$ cat src/rtl/bus_cycle_controller.sv
// Bus cycle sequencer: decodes each CPU request onto ROM/SRAM/DRAM selects, counts
// per-region wait states, acknowledges or errors, and interleaves DRAM refresh.
module bus_cycle_controller #(
  parameter int ROM_WAIT       = 3,
  parameter int SRAM_WAIT      = 1,
  parameter int DRAM_WAIT      = 4,
  parameter int REFRESH_PERIOD = 390,
  parameter int REFRESH_CYCLES = 4
) (
  input  logic        clk,
  input  logic        reset,
  input  logic        req,
  input  logic [31:0] addr,
  output logic        ack,
  output logic        berr,
  output logic        CS_rom,
  output logic        CS_sram,
  output logic        CS_dram,
  output logic        refresh,
  output logic        busy
);

  typedef enum logic [2:0] {
    IDLE,
    ACCESS,
    ACK,
    RECOVER,
    BERR,
    REFRESH
  } state_t;

  state_t      state;
  logic [7:0]  wait_cnt;
  logic [15:0] ref_cnt;
  logic        refresh_pending;
  logic        hit_rom;
  logic        hit_sram;
  logic        hit_dram;
  logic        wrap;

  assign hit_rom  = (addr >= 32'hFFF0_0000) && (addr <= 32'hFFF7_FFFF);
  assign hit_sram = (addr <= 32'h000F_FFFF);
  assign hit_dram = (addr >= 32'hC000_0000) && (addr <= 32'hC007_FFFF);
  assign wrap     = (ref_cnt == 16'(REFRESH_PERIOD - 1));

  // A wrap seen in IDLE is taken at once, so refresh beats a request on the same edge.
  always_ff @(posedge clk) begin
    if (!reset) begin
      state           <= IDLE;
      wait_cnt        <= 8'd0;
      ref_cnt         <= 16'd0;
      refresh_pending <= 1'b0;
      ack             <= 1'b0;
      berr            <= 1'b0;
      CS_rom          <= 1'b0;
      CS_sram         <= 1'b0;
      CS_dram         <= 1'b0;
      refresh         <= 1'b0;
      busy            <= 1'b0;
    end else begin
      ref_cnt <= wrap ? 16'd0 : ref_cnt + 16'd1;
      if (wrap)
        refresh_pending <= 1'b1;

      case (state)
        IDLE: begin
          if (refresh_pending || wrap) begin
            state           <= REFRESH;
            refresh_pending <= 1'b0;
            refresh         <= 1'b1;
            busy            <= 1'b1;
            wait_cnt        <= 8'(REFRESH_CYCLES - 1);
          end else if (req) begin
            busy <= 1'b1;
            if (hit_rom) begin
              state    <= ACCESS;
              CS_rom   <= 1'b1;
              wait_cnt <= 8'(ROM_WAIT);
            end else if (hit_sram) begin
              state    <= ACCESS;
              CS_sram  <= 1'b1;
              wait_cnt <= 8'(SRAM_WAIT);
            end else if (hit_dram) begin
              state    <= ACCESS;
              CS_dram  <= 1'b1;
              wait_cnt <= 8'(DRAM_WAIT);
            end else begin
              state <= BERR;
              berr  <= 1'b1;
            end
          end
        end
        ACCESS: begin
          if (wait_cnt == 8'd0) begin
            state <= ACK;
            ack   <= 1'b1;
          end else begin
            wait_cnt <= wait_cnt - 8'd1;
          end
        end
        ACK: begin
          state   <= RECOVER;
          ack     <= 1'b0;
          CS_rom  <= 1'b0;
          CS_sram <= 1'b0;
          CS_dram <= 1'b0;
        end
        RECOVER: begin
          if (!req) begin
            state <= IDLE;
            busy  <= 1'b0;
          end
        end
        BERR: begin
          if (!req) begin
            state <= IDLE;
            berr  <= 1'b0;
            busy  <= 1'b0;
          end
        end
        REFRESH: begin
          if (wait_cnt == 8'd0) begin
            state   <= IDLE;
            refresh <= 1'b0;
            busy    <= 1'b0;
          end else begin
            wait_cnt <= wait_cnt - 8'd1;
          end
        end
        default: begin
          state   <= IDLE;
          ack     <= 1'b0;
          berr    <= 1'b0;
          CS_rom  <= 1'b0;
          CS_sram <= 1'b0;
          CS_dram <= 1'b0;
          refresh <= 1'b0;
          busy    <= 1'b0;
        end
      endcase
    end
  end

endmodule

$ cat config.mk
export PLATFORM = ihp-sg13g2
export DESIGN_NAME = bus_cycle_controller
export DESIGN_NICKNAME = d
export VERILOG_FILES = /design/src/rtl/bus_cycle_controller.sv
export SDC_FILE = /design/constraint.sdc
export NUM_CORES = 1
export LEC_CHECK = 0
export ABC_AREA = 1
export BUFFER_PORTS_ARGS = -buffer_cell sg13g2_buf_2
export CAP_MARGIN = 5
export CORE_MARGIN = 18
export CORE_UTILIZATION = 48
export CTS_BUF_LIST = sg13g2_buf_16
export CTS_CLUSTER_SIZE = 5
export DETAILED_ROUTE_END_ITERATION = 10
export HOLD_SLACK_MARGIN = 0.1
export MAX_ROUTING_LAYER = Metal4
export PLACE_DENSITY = 0.81
export RECOVER_POWER = 50
export SKIP_CTS_REPAIR_TIMING = 1
export SYNTH_ARGS = -nofsm -noshare
export SYNTH_HDL_FRONTEND = slang
export SYNTH_SLANG_ARGS = --single-unit
export TNS_END_PERCENT = 1
$ cat constraint.sdc
create_clock -name clk -period 1.41 [get_ports clk]
set_clock_uncertainty 0.2 [all_clocks]
set_input_delay 0.141 -clock clk [delete_from_list [all_inputs] [get_ports clk]]
set_output_delay 0.141 -clock clk [all_outputs]
set_load 0.02 [all_outputs]
==> flow_results.xml, run 1 <==
<?xml version="1.0" encoding="UTF-8"?>
<metrics>
  <group name="floorplanning">
    <metric name="well_tap_cells" unit="">0</metric>
    <metric name="floorplan.core_area" unit="mm2">0.00703</metric>
    <metric name="die_width" unit="um">121</metric>
    <metric name="die_area" unit="mm2">0.0147</metric>
    <metric name="die_y" unit="um">121</metric>
    <metric name="num_rows" unit="">22</metric>
    <metric name="ios" unit="">42</metric>
    <metric name="floorplan.initialDensity" unit="%">49.6</metric>
  </group>
  <group name="clock_network">
    <metric name="cts_max_level" unit="">3</metric>
    <metric name="tritoncts" unit="">built</metric>
    <metric name="cts_root_cell" unit="">sg13g2_buf_16</metric>
    <metric name="cts-buffers-inserted" unit="">9</metric>
    <metric name="clk_latency" unit="ns">0.16</metric>
    <metric name="cts.sink_count" unit="">35</metric>
    <metric name="cts_max_path_buffers" unit="">2</metric>
    <metric name="clk_transition_reported_paths" unit="ns">0.02</metric>
  </group>
  <group name="hold_path">
    <metric name="timing.hold.worst_endpoint" unit="">CS_dram$_SDFFE_PN0P_</metric>
    <metric name="timing.hold.worst.class" unit="">flop to flop</metric>
    <metric name="min_from" unit="">CS_dram$_SDFFE_PN0P_</metric>
    <metric name="hold-path-cell-count" unit="">2</metric>
  </group>
  <group name="yosys">
    <metric name="synth_simple_gate_area_share" unit="%">36.1</metric>
    <metric name="synthDistinctLibCells" unit="">26</metric>
    <metric name="post_synth_main_area_contributors" unit="">sg13g2_dfrbpq_1, sg13g2_nor2_1, sg13g2_nor3_1</metric>
    <metric name="yosysWarnings" unit="">1</metric>
    <metric name="synth_compound_area_share" unit="%">8.34</metric>
    <metric name="synth.cell_area" unit="mm2">0.00348</metric>
    <metric name="yosys-mux-area-fraction" unit="%">0</metric>
    <metric name="synth_comb_area_leader" unit="">simple AND/OR/NAND/NOR gates</metric>
    <metric name="postSynthAreaPerCell" unit="um2">14.0</metric>
    <metric name="netlist_instances" unit="">249</metric>
    <metric name="ys_seq_elements" unit="">35</metric>
    <metric name="synth_xor_xnor_area_share" unit="%">0</metric>
    <metric name="synth_largest_area_cell" unit="">sg13g2_dfrbpq_1</metric>
    <metric name="synthDominantCellAreaShare" unit="%">49.2</metric>
    <metric name="synth_sequential_area_ratio" unit="%">49.2</metric>
  </group>
  <group name="global_routing">
    <metric name="grt_start_max_net_pins" unit="">9</metric>
    <metric name="grt_use_total" unit="%">9.34</metric>
    <metric name="antenna_found_initial" unit="">0</metric>
    <metric name="grt-ovfl-total" unit="">0</metric>
    <metric name="grt_first_pass_wirelength" unit="mm">10.7</metric>
    <metric name="first_global_vias" unit="">1875</metric>
  </group>
  <group name="outcome">
    <metric name="run_status" unit="">complete, but fails checks</metric>
    <metric name="violated_checks" unit="">setup timing</metric>
  </group>
  <group name="detailed_routing">
    <metric name="via_per_inst" unit="">5.15</metric>
    <metric name="route.detailed.wl_per_inst" unit="um">18.2</metric>
    <metric name="initialDrtViolationCount" unit="">95</metric>
    <metric name="drt_drc_violations_left" unit="">0</metric>
    <metric name="wl" unit="mm">6.73</metric>
    <metric name="antenna_violating_nets_post_route" unit="">0</metric>
    <metric name="dr.pass1.iters" unit="">4</metric>
    <metric name="num_vias" unit="">1900</metric>
  </group>
  <group name="sta">
    <metric name="timing_hold_violations_final" unit="">0</metric>
    <metric name="layout_min_cycle_time" unit="ns">1.53</metric>
    <metric name="achievable-frequency" unit="MHz">653</metric>
    <metric name="rsz0062_at_grt" unit="">true</metric>
    <metric name="max_fanout_violation_count" unit="">0</metric>
    <metric name="timing_max_transition_violations_final" unit="">0</metric>
    <metric name="slew_headroom" unit="%">91.9</metric>
    <metric name="worst-slew-pin-transition" unit="ns">0.204</metric>
    <metric name="finalSetupViolations" unit="">16</metric>
    <metric name="setup_slack" unit="ns">-0.121</metric>
    <metric name="finalCritPeriodShare" unit="%">109</metric>
  </group>
  <group name="power">
    <metric name="share_comb_of_total_power" unit="%">20.5</metric>
    <metric name="power.switching_fraction" unit="%">24.0</metric>
    <metric name="share_seq_of_total_power" unit="%">42.7</metric>
    <metric name="intPower" unit="uW">2660</metric>
    <metric name="worst_ir_drop_vdd" unit="V">0.00646</metric>
    <metric name="power_density" unit="mW/mm2">719</metric>
    <metric name="reported_net_switching_power" unit="uW">838</metric>
    <metric name="pwr-share-clk" unit="%">36.8</metric>
    <metric name="total_leakage_power" unit="uW">0.165</metric>
  </group>
  <group name="setup_path">
    <metric name="critPathLaunchType" unit="">flop</metric>
    <metric name="r2r_start" unit="">ref_cnt[0]$_SDFF_PP0_</metric>
    <metric name="crit_chain" unit="">nand2_2 &gt; nor3_2 &gt; nand4_1 &gt; nor3_2 &gt; nand4_1 &gt; nor3_2 &gt; nand2_2 &gt; nand2b_2 &gt; nor2b_2</metric>
    <metric name="reg2regPathDepth" unit="">9</metric>
    <metric name="timing.rr.end" unit="">ref_cnt[15]$_SDFF_PP0_</metric>
    <metric name="worstSetupEndpointType" unit="">flop</metric>
    <metric name="crit_start" unit="">ref_cnt[0]$_SDFF_PP0_</metric>
    <metric name="critical-path-slowest-cell" unit="">sg13g2_dfrbpq_2</metric>
    <metric name="r2r_setup_slack" unit="ns">-0.12</metric>
    <metric name="critPathTopFamily" unit="">simple AND/OR/NAND/NOR gates</metric>
    <metric name="timing.critical_path.arrival" unit="ns">1.37</metric>
    <metric name="cp_common_cell" unit="">sg13g2_nor3_2</metric>
    <metric name="worst-endpoint-required" unit="ns">1.25</metric>
    <metric name="path_class" unit="">flop to flop</metric>
    <metric name="critPathBufInv" unit="">0</metric>
    <metric name="cp_max_fo" unit="">4</metric>
    <metric name="worst_path_largest_cell_delay" unit="ns">0.19</metric>
  </group>
  <group name="place">
    <metric name="place_hpwl" unit="mm">4.99</metric>
    <metric name="dp.cells" unit="">351</metric>
    <metric name="routabilityCongestion" unit="">0.694</metric>
    <metric name="dpl_cell_area" unit="mm2">0.00427</metric>
    <metric name="buffer_ports.inserted" unit="">22</metric>
  </group>
  <group name="finish">
    <metric name="cell_area_after_layout" unit="mm2">0.00486</metric>
    <metric name="post_layout_instance_count_excluding_filler_cells" unit="">369</metric>
    <metric name="final_net_count" unit="">401</metric>
    <metric name="antenna-diode-count" unit="">0</metric>
    <metric name="syn2layout_area_growth" unit="%">39.7</metric>
    <metric name="final_layout_size_suffix_gt1_share" unit="%">19.2</metric>
  </group>
  <group name="run">
    <metric name="timing.max_cap.violations" unit="">0</metric>
  </group>
</metrics>
-- Yosys cell counts (all sizes together) --
master,n
a221oi,1
a21o,2
nor4,4
nand4,6
o21ai,10
nand3b,1
nor3,27
and2,3
or2,1
inv,36
nand3,10
nand2b,7
dfrbpq,35
nand2,30
nor2b,8
a21oi,17
tiehi,1
buf,2
nor2,48
-- layout by cell type, fill, tap and decap left out, drive strengths merged --
master        n
nand3        10
dfrbpq       35
and2          3
nand3b        1
or2           1
o21ai        10
nand4         6
buf          82
nor3         27
dlygate4sd3   1
inv          41
nor2         48
nor4          4
nand2b        7
nor2b         8
a21o          2
tiehi        35
nand2        30
a21oi        17
a221oi        1
-- cell type report --
| cell class | instances | area [um2] |
|---|---|---|
| fill | 346 | 2160 |
| clock buffer | 9 | 408 |
| inverter | 36 | 200 |
| multi-input combinational | 175 | 1640 |
| sequential | 35 | 1720 |
| timing repair buffer | 74 | 615 |
| tie | 35 | 254 |
| clock inverter | 5 | 27.2 |
-- worst reg2reg max path, stage by stage, from the launching register on --
cell	delay, ns
sg13g2_dfrbpq_2	0.19
sg13g2_nand2_2	0.06
sg13g2_nor3_2	0.08
sg13g2_nand4_1	0.17
sg13g2_nor3_2	0.13
sg13g2_nand4_1	0.19
sg13g2_nor3_2	0.17
sg13g2_nand2_2	0.08
sg13g2_nand2b_2	0.04
sg13g2_nor2b_2	0.09
-- layer usage --
metal	vias to the layer above	wire, um	GRT usage [%]
Metal2	826	4060	19.1
Metal4	0	189	0
Metal1	1040	-	-
Metal3	34	2480	9.03
Metal5	-	0	-
-- logic make-up after synthesis --
kind of cell,after synthesis
simple gates,145
buf+inv,38
flops,35
compound gates,30
other cells,1
-- power groups by stage --
stage / clock network (uW) / registers, uW / logic [uW]
global placement: 0 / 1500 / 607
finish: 1290 / 1490 / 717
floorplan: 0 / 1510 / 399
global route: 1340 / 1500 / 785
detailed placement: 0 / 1500 / 631
CTS: 1300 / 1490 / 638
-- how the worst max path moves through the flow --
stage | end | slack [ns] | depth (start not counted)
2_1_floorplan | ref_cnt[15]$_SDFF_PP0_ | -0.11 | 9
3_3_place_gp | ref_cnt[15]$_SDFF_PP0_ | -0.06 | 9
3_5_place_dp | busy$_SDFFE_PN0P_ | -0.14 | 14
4_1_cts | busy$_SDFFE_PN0P_ | -0.16 | 14
5_1_grt | state[2]$_SDFFE_PN0P_ | -0.24 | 13
6_report | ref_cnt[15]$_SDFF_PP0_ | -0.12 | 9
-- registers in the layout, summed over array words and instances, names as in the netlist --
register and flops:
busy 1, state 3, CS_sram 1, refresh_pending 1, ack 1, CS_rom 1
CS_dram 1, ref_cnt 16, wait_cnt 8, berr 1, refresh 1
-- per-stage QoR --
step / hold slack [ns] / total power [uW] / worst slack [ns] / TNS [ns] / utilization (%)
5_1_grt: 0.104 / 3620 / -0.245 / -3.19 / 69.2
3_5_place_dp: 0.0782 / 2130 / -0.140 / -1.20 / 60.8
2_1_floorplan: 0.0281 / 1910 / -0.106 / -0.460 / -
6_report: 0.0799 / 3500 / -0.121 / -0.891 / 69.2
3_3_place_gp: 0.0758 / 2100 / -0.0593 / -0.372 / 60.8
4_1_cts: 0.00564 / 3430 / -0.161 / -1.81 / 67.0
No activity file was read; power rests on OpenSTA's default activity.
==> inputs of run 2 (changes only) <==
==> constraint.sdc (replaced) <==
create_clock -name clk -period 1.41 [get_ports clk]
set_clock_uncertainty 0.2 [all_clocks]
set_input_delay 0.282 -clock clk [delete_from_list [all_inputs] [get_ports clk]]
set_output_delay 0.282 -clock clk [all_outputs]
set_load 0.02 [all_outputs]
==> run 2 against run 1 <==
Largest cell class unchanged. Total power down 1.2%. Routed wire length fell by 5.1%. Final area shrank 0.41%. Critical path depth stayed put. Critical path type unchanged. Sequential share of layout area is 0.15 points higher. Critical endpoint unchanged. Via count fell by 0.58%. The flow still finishes with violations (setup timing).
==> flow_results.xml, run 2 (same netlist as run 1, synthesis figures left out) <==
<?xml version="1.0" encoding="UTF-8"?>
<metrics>
  <group name="outcome">
    <metric name="run_status" unit="">complete, but fails checks</metric>
    <metric name="violated_checks" unit="">setup timing</metric>
  </group>
  <group name="detailed_routing">
    <metric name="wl" unit="mm">6.39</metric>
    <metric name="dr.pass1.iters" unit="">4</metric>
    <metric name="dr_wl_metal3" unit="mm">2.41</metric>
    <metric name="route.detailed.wl_per_inst" unit="um">17.1</metric>
    <metric name="wl_metal4" unit="um">138</metric>
    <metric name="initialDrtViolationCount" unit="">80</metric>
    <metric name="antenna_violating_nets_post_route" unit="">0</metric>
    <metric name="drt_drc_violations_left" unit="">0</metric>
    <metric name="metal2_length" unit="mm">3.84</metric>
    <metric name="num_vias" unit="">1889</metric>
    <metric name="via_per_inst" unit="">5.06</metric>
  </group>
  <group name="sta">
    <metric name="finalSetupViolations" unit="">18</metric>
    <metric name="rsz0062_at_grt" unit="">true</metric>
    <metric name="worst-slew-pin-transition" unit="ns">0.208</metric>
    <metric name="tns" unit="ns">-1.24</metric>
    <metric name="slew_headroom" unit="%">91.7</metric>
    <metric name="layout_min_cycle_time" unit="ns">1.53</metric>
    <metric name="finalCritPeriodShare" unit="%">108</metric>
    <metric name="timing_max_transition_violations_final" unit="">0</metric>
    <metric name="achievable-frequency" unit="MHz">654</metric>
    <metric name="timing_hold_violations_final" unit="">0</metric>
    <metric name="setup_slack" unit="ns">-0.118</metric>
    <metric name="max_fanout_violation_count" unit="">0</metric>
  </group>
  <group name="clock_network">
    <metric name="cts_root_cell" unit="">sg13g2_buf_16</metric>
    <metric name="cts_max_path_buffers" unit="">2</metric>
    <metric name="cts-buffers-inserted" unit="">9</metric>
    <metric name="tritoncts" unit="">built</metric>
    <metric name="clk_transition_reported_paths" unit="ns">0.02</metric>
    <metric name="cts.sink_count" unit="">35</metric>
    <metric name="cts_max_level" unit="">3</metric>
    <metric name="clk_latency" unit="ns">0.16</metric>
  </group>
  <group name="floorplanning">
    <metric name="well_tap_cells" unit="">0</metric>
    <metric name="die_y" unit="um">121</metric>
    <metric name="floorplan.initialDensity" unit="%">49.6</metric>
    <metric name="die_area" unit="mm2">0.0147</metric>
    <metric name="ios" unit="">42</metric>
    <metric name="floorplan.core_area" unit="mm2">0.00703</metric>
    <metric name="num_rows" unit="">22</metric>
    <metric name="die_width" unit="um">121</metric>
  </group>
  <group name="hold_path">
    <metric name="timing.hold.worst.class" unit="">flop to flop</metric>
    <metric name="hold-path-cell-count" unit="">2</metric>
  </group>
  <group name="setup_path">
    <metric name="crit_start" unit="">ref_cnt[2]$_SDFF_PP0_</metric>
    <metric name="worstSetupEndpointType" unit="">flop</metric>
    <metric name="cp_max_fo" unit="">4</metric>
    <metric name="worst-endpoint-required" unit="ns">1.25</metric>
    <metric name="timing.critical_path.arrival" unit="ns">1.36</metric>
    <metric name="r2r_start" unit="">ref_cnt[2]$_SDFF_PP0_</metric>
    <metric name="cp-endpoint" unit="">ref_cnt[15]$_SDFF_PP0_</metric>
    <metric name="path_class" unit="">flop to flop</metric>
    <metric name="reg2regPathDepth" unit="">9</metric>
    <metric name="timing.rr.end" unit="">ref_cnt[15]$_SDFF_PP0_</metric>
    <metric name="r2r_setup_slack" unit="ns">-0.12</metric>
    <metric name="critPathLaunchType" unit="">flop</metric>
  </group>
  <group name="finish">
    <metric name="layout_common_cells" unit="">sg13g2_buf_1, sg13g2_nor2_1, sg13g2_inv_1</metric>
    <metric name="largest_reg_flops" unit="">16</metric>
    <metric name="cell_area_after_layout" unit="mm2">0.00484</metric>
    <metric name="antenna-diode-count" unit="">0</metric>
    <metric name="final_common_cell" unit="">sg13g2_buf_1</metric>
    <metric name="syn2layout_area_growth" unit="%">39.1</metric>
    <metric name="final_net_count" unit="">405</metric>
    <metric name="final_layout_size_suffix_gt1_share" unit="%">15.8</metric>
    <metric name="max_flop_register" unit="">ref_cnt</metric>
    <metric name="largest_registers" unit="">ref_cnt (16), wait_cnt (8), state (3)</metric>
  </group>
  <group name="global_routing">
    <metric name="antenna_found_initial" unit="">0</metric>
    <metric name="grt_first_pass_wirelength" unit="mm">10.2</metric>
    <metric name="first_global_vias" unit="">1833</metric>
    <metric name="grt_start_max_net_pins" unit="">9</metric>
    <metric name="grt_use_total" unit="%">8.76</metric>
    <metric name="grt-ovfl-total" unit="">0</metric>
  </group>
  <group name="power">
    <metric name="power_density" unit="mW/mm2">713</metric>
    <metric name="report.power.total" unit="uW">3450</metric>
    <metric name="total_leakage_power" unit="uW">0.163</metric>
    <metric name="worst_ir_drop_vdd" unit="V">0.00982</metric>
  </group>
  <group name="place">
    <metric name="dpl_cell_area" unit="mm2">0.00432</metric>
    <metric name="place_hpwl" unit="mm">4.87</metric>
    <metric name="buffer_ports.inserted" unit="">22</metric>
    <metric name="pre_cts_ws" unit="ns">-0.185</metric>
    <metric name="routabilityCongestion" unit="">0.702</metric>
  </group>
  <group name="run">
    <metric name="timing.max_cap.violations" unit="">0</metric>
  </group>
</metrics>
==> run 2: cell count changes in the layout (fill, tap and decap cells not counted), sizes merged <==
cell         previous run  this run
dlygate4sd3             1         0
buf                    82        87
==> run 2: power breakdown <==
part	internal (uW)	switching [uW]
Clock	935	337
Sequential	1450	37.4
Combinational	263	428
Total	2650	802
==> run 2: worst max-delay path, stage by stage, from the launching register on <==
cell and delay (ns):
sg13g2_dfrbpq_2 0.19, sg13g2_inv_4 0.03, sg13g2_nor3_2 0.11, sg13g2_nand4_1 0.18
sg13g2_nor3_2 0.12, sg13g2_nand4_1 0.16, sg13g2_nor3_2 0.19, sg13g2_nand2_2 0.09
sg13g2_nand2b_2 0.04, sg13g2_nor2b_2 0.09
==> run 2: through the flow <==
stage	instances	utilization [%]	hold WS, ns
finish	373	69.0	0.0817
global route	373	69.0	0.101
CTS	372	67.7	0.0839
detailed placement	358	61.5	0.0781
global placement	358	61.5	0.0753
floorplan	283	-	0.0730
==> run 2: worst min path at each step <==
stage / start / endpoint / slack [ns]
6_report: CS_dram$_SDFFE_PN0P_ / CS_dram$_SDFFE_PN0P_ / 0.08
5_1_grt: CS_dram$_SDFFE_PN0P_ / CS_dram$_SDFFE_PN0P_ / 0.10
4_1_cts: CS_dram$_SDFFE_PN0P_ / CS_dram$_SDFFE_PN0P_ / 0.08
3_5_place_dp: CS_dram$_SDFFE_PN0P_ / CS_dram$_SDFFE_PN0P_ / 0.08
3_3_place_gp: CS_dram$_SDFFE_PN0P_ / CS_dram$_SDFFE_PN0P_ / 0.08
2_1_floorplan: ref_cnt[0]$_SDFF_PP0_ / ref_cnt[0]$_SDFF_PP0_ / 0.07
==> run 2: routing by layer <==
metal | vias to the layer above | share of wire [%] | global-route usage [%]
Metal4 | 0 | 2.2 | 0.131
Metal5 | - | 0 | -
Metal3 | 33 | 38 | 8.41
Metal1 | 1045 | - | -
Metal2 | 811 | 60 | 17.8
==> run 2: area by class of cell <==
type	count	area (um2)
clock buffers	9	408
clock inverters	5	27.2
fillers	355	2180
inverters	36	201
multi-input cells	175	1620
flip-flops and latches	35	1720
tie cells	35	254
repair buffers	78	615
==> inputs of run 3 (changes only) <==
- CORE_MARGIN: 18 -> default
- CORE_UTILIZATION: 48 -> 50
- CTS_CLUSTER_SIZE: 5 -> 6
- PLACE_DENSITY: 0.81 -> 0.84
==> run 3 against run 2 <==
Sequential power is essentially flat. Sequential share of layout area shrank 0.077 points. Largest power group unchanged. Final area grew 0.11%. Global-route usage grew 0.80 points. The flow still finishes with violations (setup timing). Highest routed layer unchanged. Core utilization grew 4.6 points. Largest cell class unchanged. Via count grew 4.6%. Combinational power shrank 1%. Fmax grew 0.27%. Routed wire length grew 5.1%.
==> flow_results.xml, run 3 (same netlist as run 1, synthesis figures left out) <==
<?xml version="1.0" encoding="UTF-8"?>
<metrics>
  <group name="clock_network">
    <metric name="cts_max_level" unit="">3</metric>
    <metric name="clk_transition_reported_paths" unit="ns">0.02</metric>
    <metric name="cts.sink_count" unit="">35</metric>
    <metric name="tritoncts" unit="">built</metric>
    <metric name="cts-buffers-inserted" unit="">9</metric>
    <metric name="clk_latency" unit="ns">0.16</metric>
    <metric name="cts_root_cell" unit="">sg13g2_buf_16</metric>
    <metric name="cts_max_path_buffers" unit="">2</metric>
  </group>
  <group name="sta">
    <metric name="achievable-frequency" unit="MHz">656</metric>
    <metric name="finalSetupViolations" unit="">16</metric>
    <metric name="layout_min_cycle_time" unit="ns">1.52</metric>
    <metric name="finalCritPeriodShare" unit="%">108</metric>
    <metric name="rsz0062_at_grt" unit="">true</metric>
    <metric name="slew_headroom" unit="%">91.3</metric>
    <metric name="timing_hold_violations_final" unit="">0</metric>
    <metric name="setup_slack" unit="ns">-0.114</metric>
    <metric name="timing_max_transition_violations_final" unit="">0</metric>
    <metric name="max_fanout_violation_count" unit="">0</metric>
    <metric name="worst-slew-pin-transition" unit="ns">0.218</metric>
    <metric name="tns" unit="ns">-1.27</metric>
  </group>
  <group name="detailed_routing">
    <metric name="wl_metal4" unit="um">500</metric>
    <metric name="initialDrtViolationCount" unit="">103</metric>
    <metric name="route.detailed.wl_per_inst" unit="um">18.0</metric>
    <metric name="metal2_length" unit="mm">3.50</metric>
    <metric name="drt_drc_violations_left" unit="">0</metric>
    <metric name="num_vias" unit="">1976</metric>
    <metric name="dr_wl_metal3" unit="mm">2.72</metric>
    <metric name="antenna_violating_nets_post_route" unit="">0</metric>
    <metric name="dr.pass1.iters" unit="">4</metric>
    <metric name="wl" unit="mm">6.72</metric>
    <metric name="via_per_inst" unit="">5.30</metric>
  </group>
  <group name="floorplanning">
    <metric name="die_area" unit="mm2">0.0140</metric>
    <metric name="die_width" unit="um">118</metric>
    <metric name="ios" unit="">42</metric>
    <metric name="floorplan.core_area" unit="mm2">0.00659</metric>
    <metric name="num_rows" unit="">21</metric>
    <metric name="die_y" unit="um">118</metric>
    <metric name="well_tap_cells" unit="">0</metric>
    <metric name="floorplan.initialDensity" unit="%">52.8</metric>
  </group>
  <group name="place">
    <metric name="routabilityCongestion" unit="">0.705</metric>
    <metric name="buffer_ports.inserted" unit="">22</metric>
    <metric name="place_hpwl" unit="mm">4.84</metric>
    <metric name="dp.cells" unit="">352</metric>
    <metric name="pre_cts_ws" unit="ns">-0.165</metric>
  </group>
  <group name="finish">
    <metric name="largest_reg_flops" unit="">16</metric>
    <metric name="fillerInstances" unit="">287</metric>
    <metric name="final_layout_size_suffix_gt1_share" unit="%">15.8</metric>
    <metric name="max_flop_register" unit="">ref_cnt</metric>
    <metric name="multiInputGateArea" unit="mm2">0.00163</metric>
    <metric name="largest_registers" unit="">ref_cnt (16), wait_cnt (8), state (3)</metric>
    <metric name="post_layout_instance_count_excluding_filler_cells" unit="">373</metric>
    <metric name="ff_latch_area" unit="mm2">0.00172</metric>
    <metric name="final_common_cell" unit="">sg13g2_buf_1</metric>
    <metric name="syn2layout_area_growth" unit="%">39.3</metric>
    <metric name="antenna-diode-count" unit="">0</metric>
    <metric name="layout_common_cells" unit="">sg13g2_buf_1, sg13g2_nor2_1, sg13g2_inv_1</metric>
    <metric name="final_net_count" unit="">405</metric>
    <metric name="final_util" unit="%">73.6</metric>
  </group>
  <group name="setup_path">
    <metric name="worst-endpoint-required" unit="ns">1.24</metric>
    <metric name="critPathLaunchType" unit="">flop</metric>
    <metric name="cp_common_cell" unit="">sg13g2_nor2_2</metric>
    <metric name="crit_chain" unit="">or2_1 &gt; nor2_2 &gt; nand2b_2 &gt; nor2_2 &gt; nand2b_1 &gt; nor2_2 &gt; nand2_2 &gt; nand3_1 &gt; inv_2 &gt; nor2_2 &gt; buf_2 &gt; o21ai_1 &gt; a21oi_1</metric>
    <metric name="critical-path-slowest-cell" unit="">sg13g2_dfrbpq_2</metric>
    <metric name="timing.critical_path.arrival" unit="ns">1.35</metric>
    <metric name="worst_path_largest_cell_delay" unit="ns">0.18</metric>
    <metric name="worstSetupEndpointType" unit="">flop</metric>
    <metric name="cp_max_fo" unit="">3</metric>
    <metric name="path_class" unit="">flop to flop</metric>
  </group>
  <group name="power">
    <metric name="power_density" unit="mW/mm2">712</metric>
    <metric name="report.power.total" unit="uW">3450</metric>
    <metric name="total_leakage_power" unit="uW">0.142</metric>
    <metric name="worst_ir_drop_vdd" unit="V">0.00844</metric>
  </group>
  <group name="hold_path">
    <metric name="timing.hold.worst.class" unit="">flop to flop</metric>
  </group>
  <group name="global_routing">
    <metric name="grt-ovfl-total" unit="">0</metric>
    <metric name="first_global_vias" unit="">1996</metric>
    <metric name="antenna_found_initial" unit="">0</metric>
    <metric name="grt_use_total" unit="%">9.55</metric>
    <metric name="grt_first_pass_wirelength" unit="mm">10.8</metric>
    <metric name="grt_start_max_net_pins" unit="">9</metric>
  </group>
  <group name="outcome">
    <metric name="run_status" unit="">complete, but fails checks</metric>
    <metric name="violated_checks" unit="">setup timing</metric>
  </group>
  <group name="run">
    <metric name="timing.max_cap.violations" unit="">0</metric>
  </group>
</metrics>
[run 3: where the power goes]
| group | total, uW | internal [uW] | switching [uW] |
|---|---|---|---|
| Combinational | 684 | 256 | 428 |
| Sequential | 1490 | 1450 | 37.2 |
| Clock | 1280 | 936 | 342 |
[run 3: critical path: cells and delay by family (launching register included)]
kind / cells / cell delay (ns)
compound gates: 2 / 0.13
buf+inv: 2 / 0.15
flops: 1 / 0.18
simple gates: 9 / 0.72
[run 3: layout make-up]
cell class / instances / area share (%)
Clock buffer: 9 / 8.42
Clock inverter: 5 / 0.561
Inverter: 36 / 4.12
Multi-Input combinational cell: 175 / 33.6
Sequential cell: 35 / 35.4
Tie cell: 35 / 5.24
Timing Repair Buffer: 78 / 12.6
[run 3: final timing paths]
check	endpoint	slack, ns	from	depth (start not counted)
max	state[2]$_SDFFE_PN0P_	-0.11	wait_cnt[1]$_SDFFE_PN0P_	13
min	CS_dram$_SDFFE_PN0P_	0.09	CS_dram$_SDFFE_PN0P_	2
max reg2reg	state[2]$_SDFFE_PN0P_	-0.11	wait_cnt[1]$_SDFFE_PN0P_	13
min reg2reg	CS_dram$_SDFFE_PN0P_	0.09	CS_dram$_SDFFE_PN0P_	2
[run 3: metrics by stage]
| step | instance area, um2 | hold slack (ns) |
|---|---|---|
| after floorplan | 3730 | 0.0730 |
| after global placement | 4280 | 0.0764 |
| after detailed placement | 4280 | 0.0762 |
| after global routing | 4850 | 0.116 |
| after CTS | 4710 | 0.0822 |
| final | 4850 | 0.0856 |
[run 3: metal layers]
metal | part of all wire, % | global-route usage (%) | vias to the layer above
Metal4 | 7.4 | 0.745 | 0
Metal2 | 52 | 17.7 | 841
Metal5 | 0 | - | -
Metal1 | - | - | 1056
Metal3 | 40 | 10.0 | 79
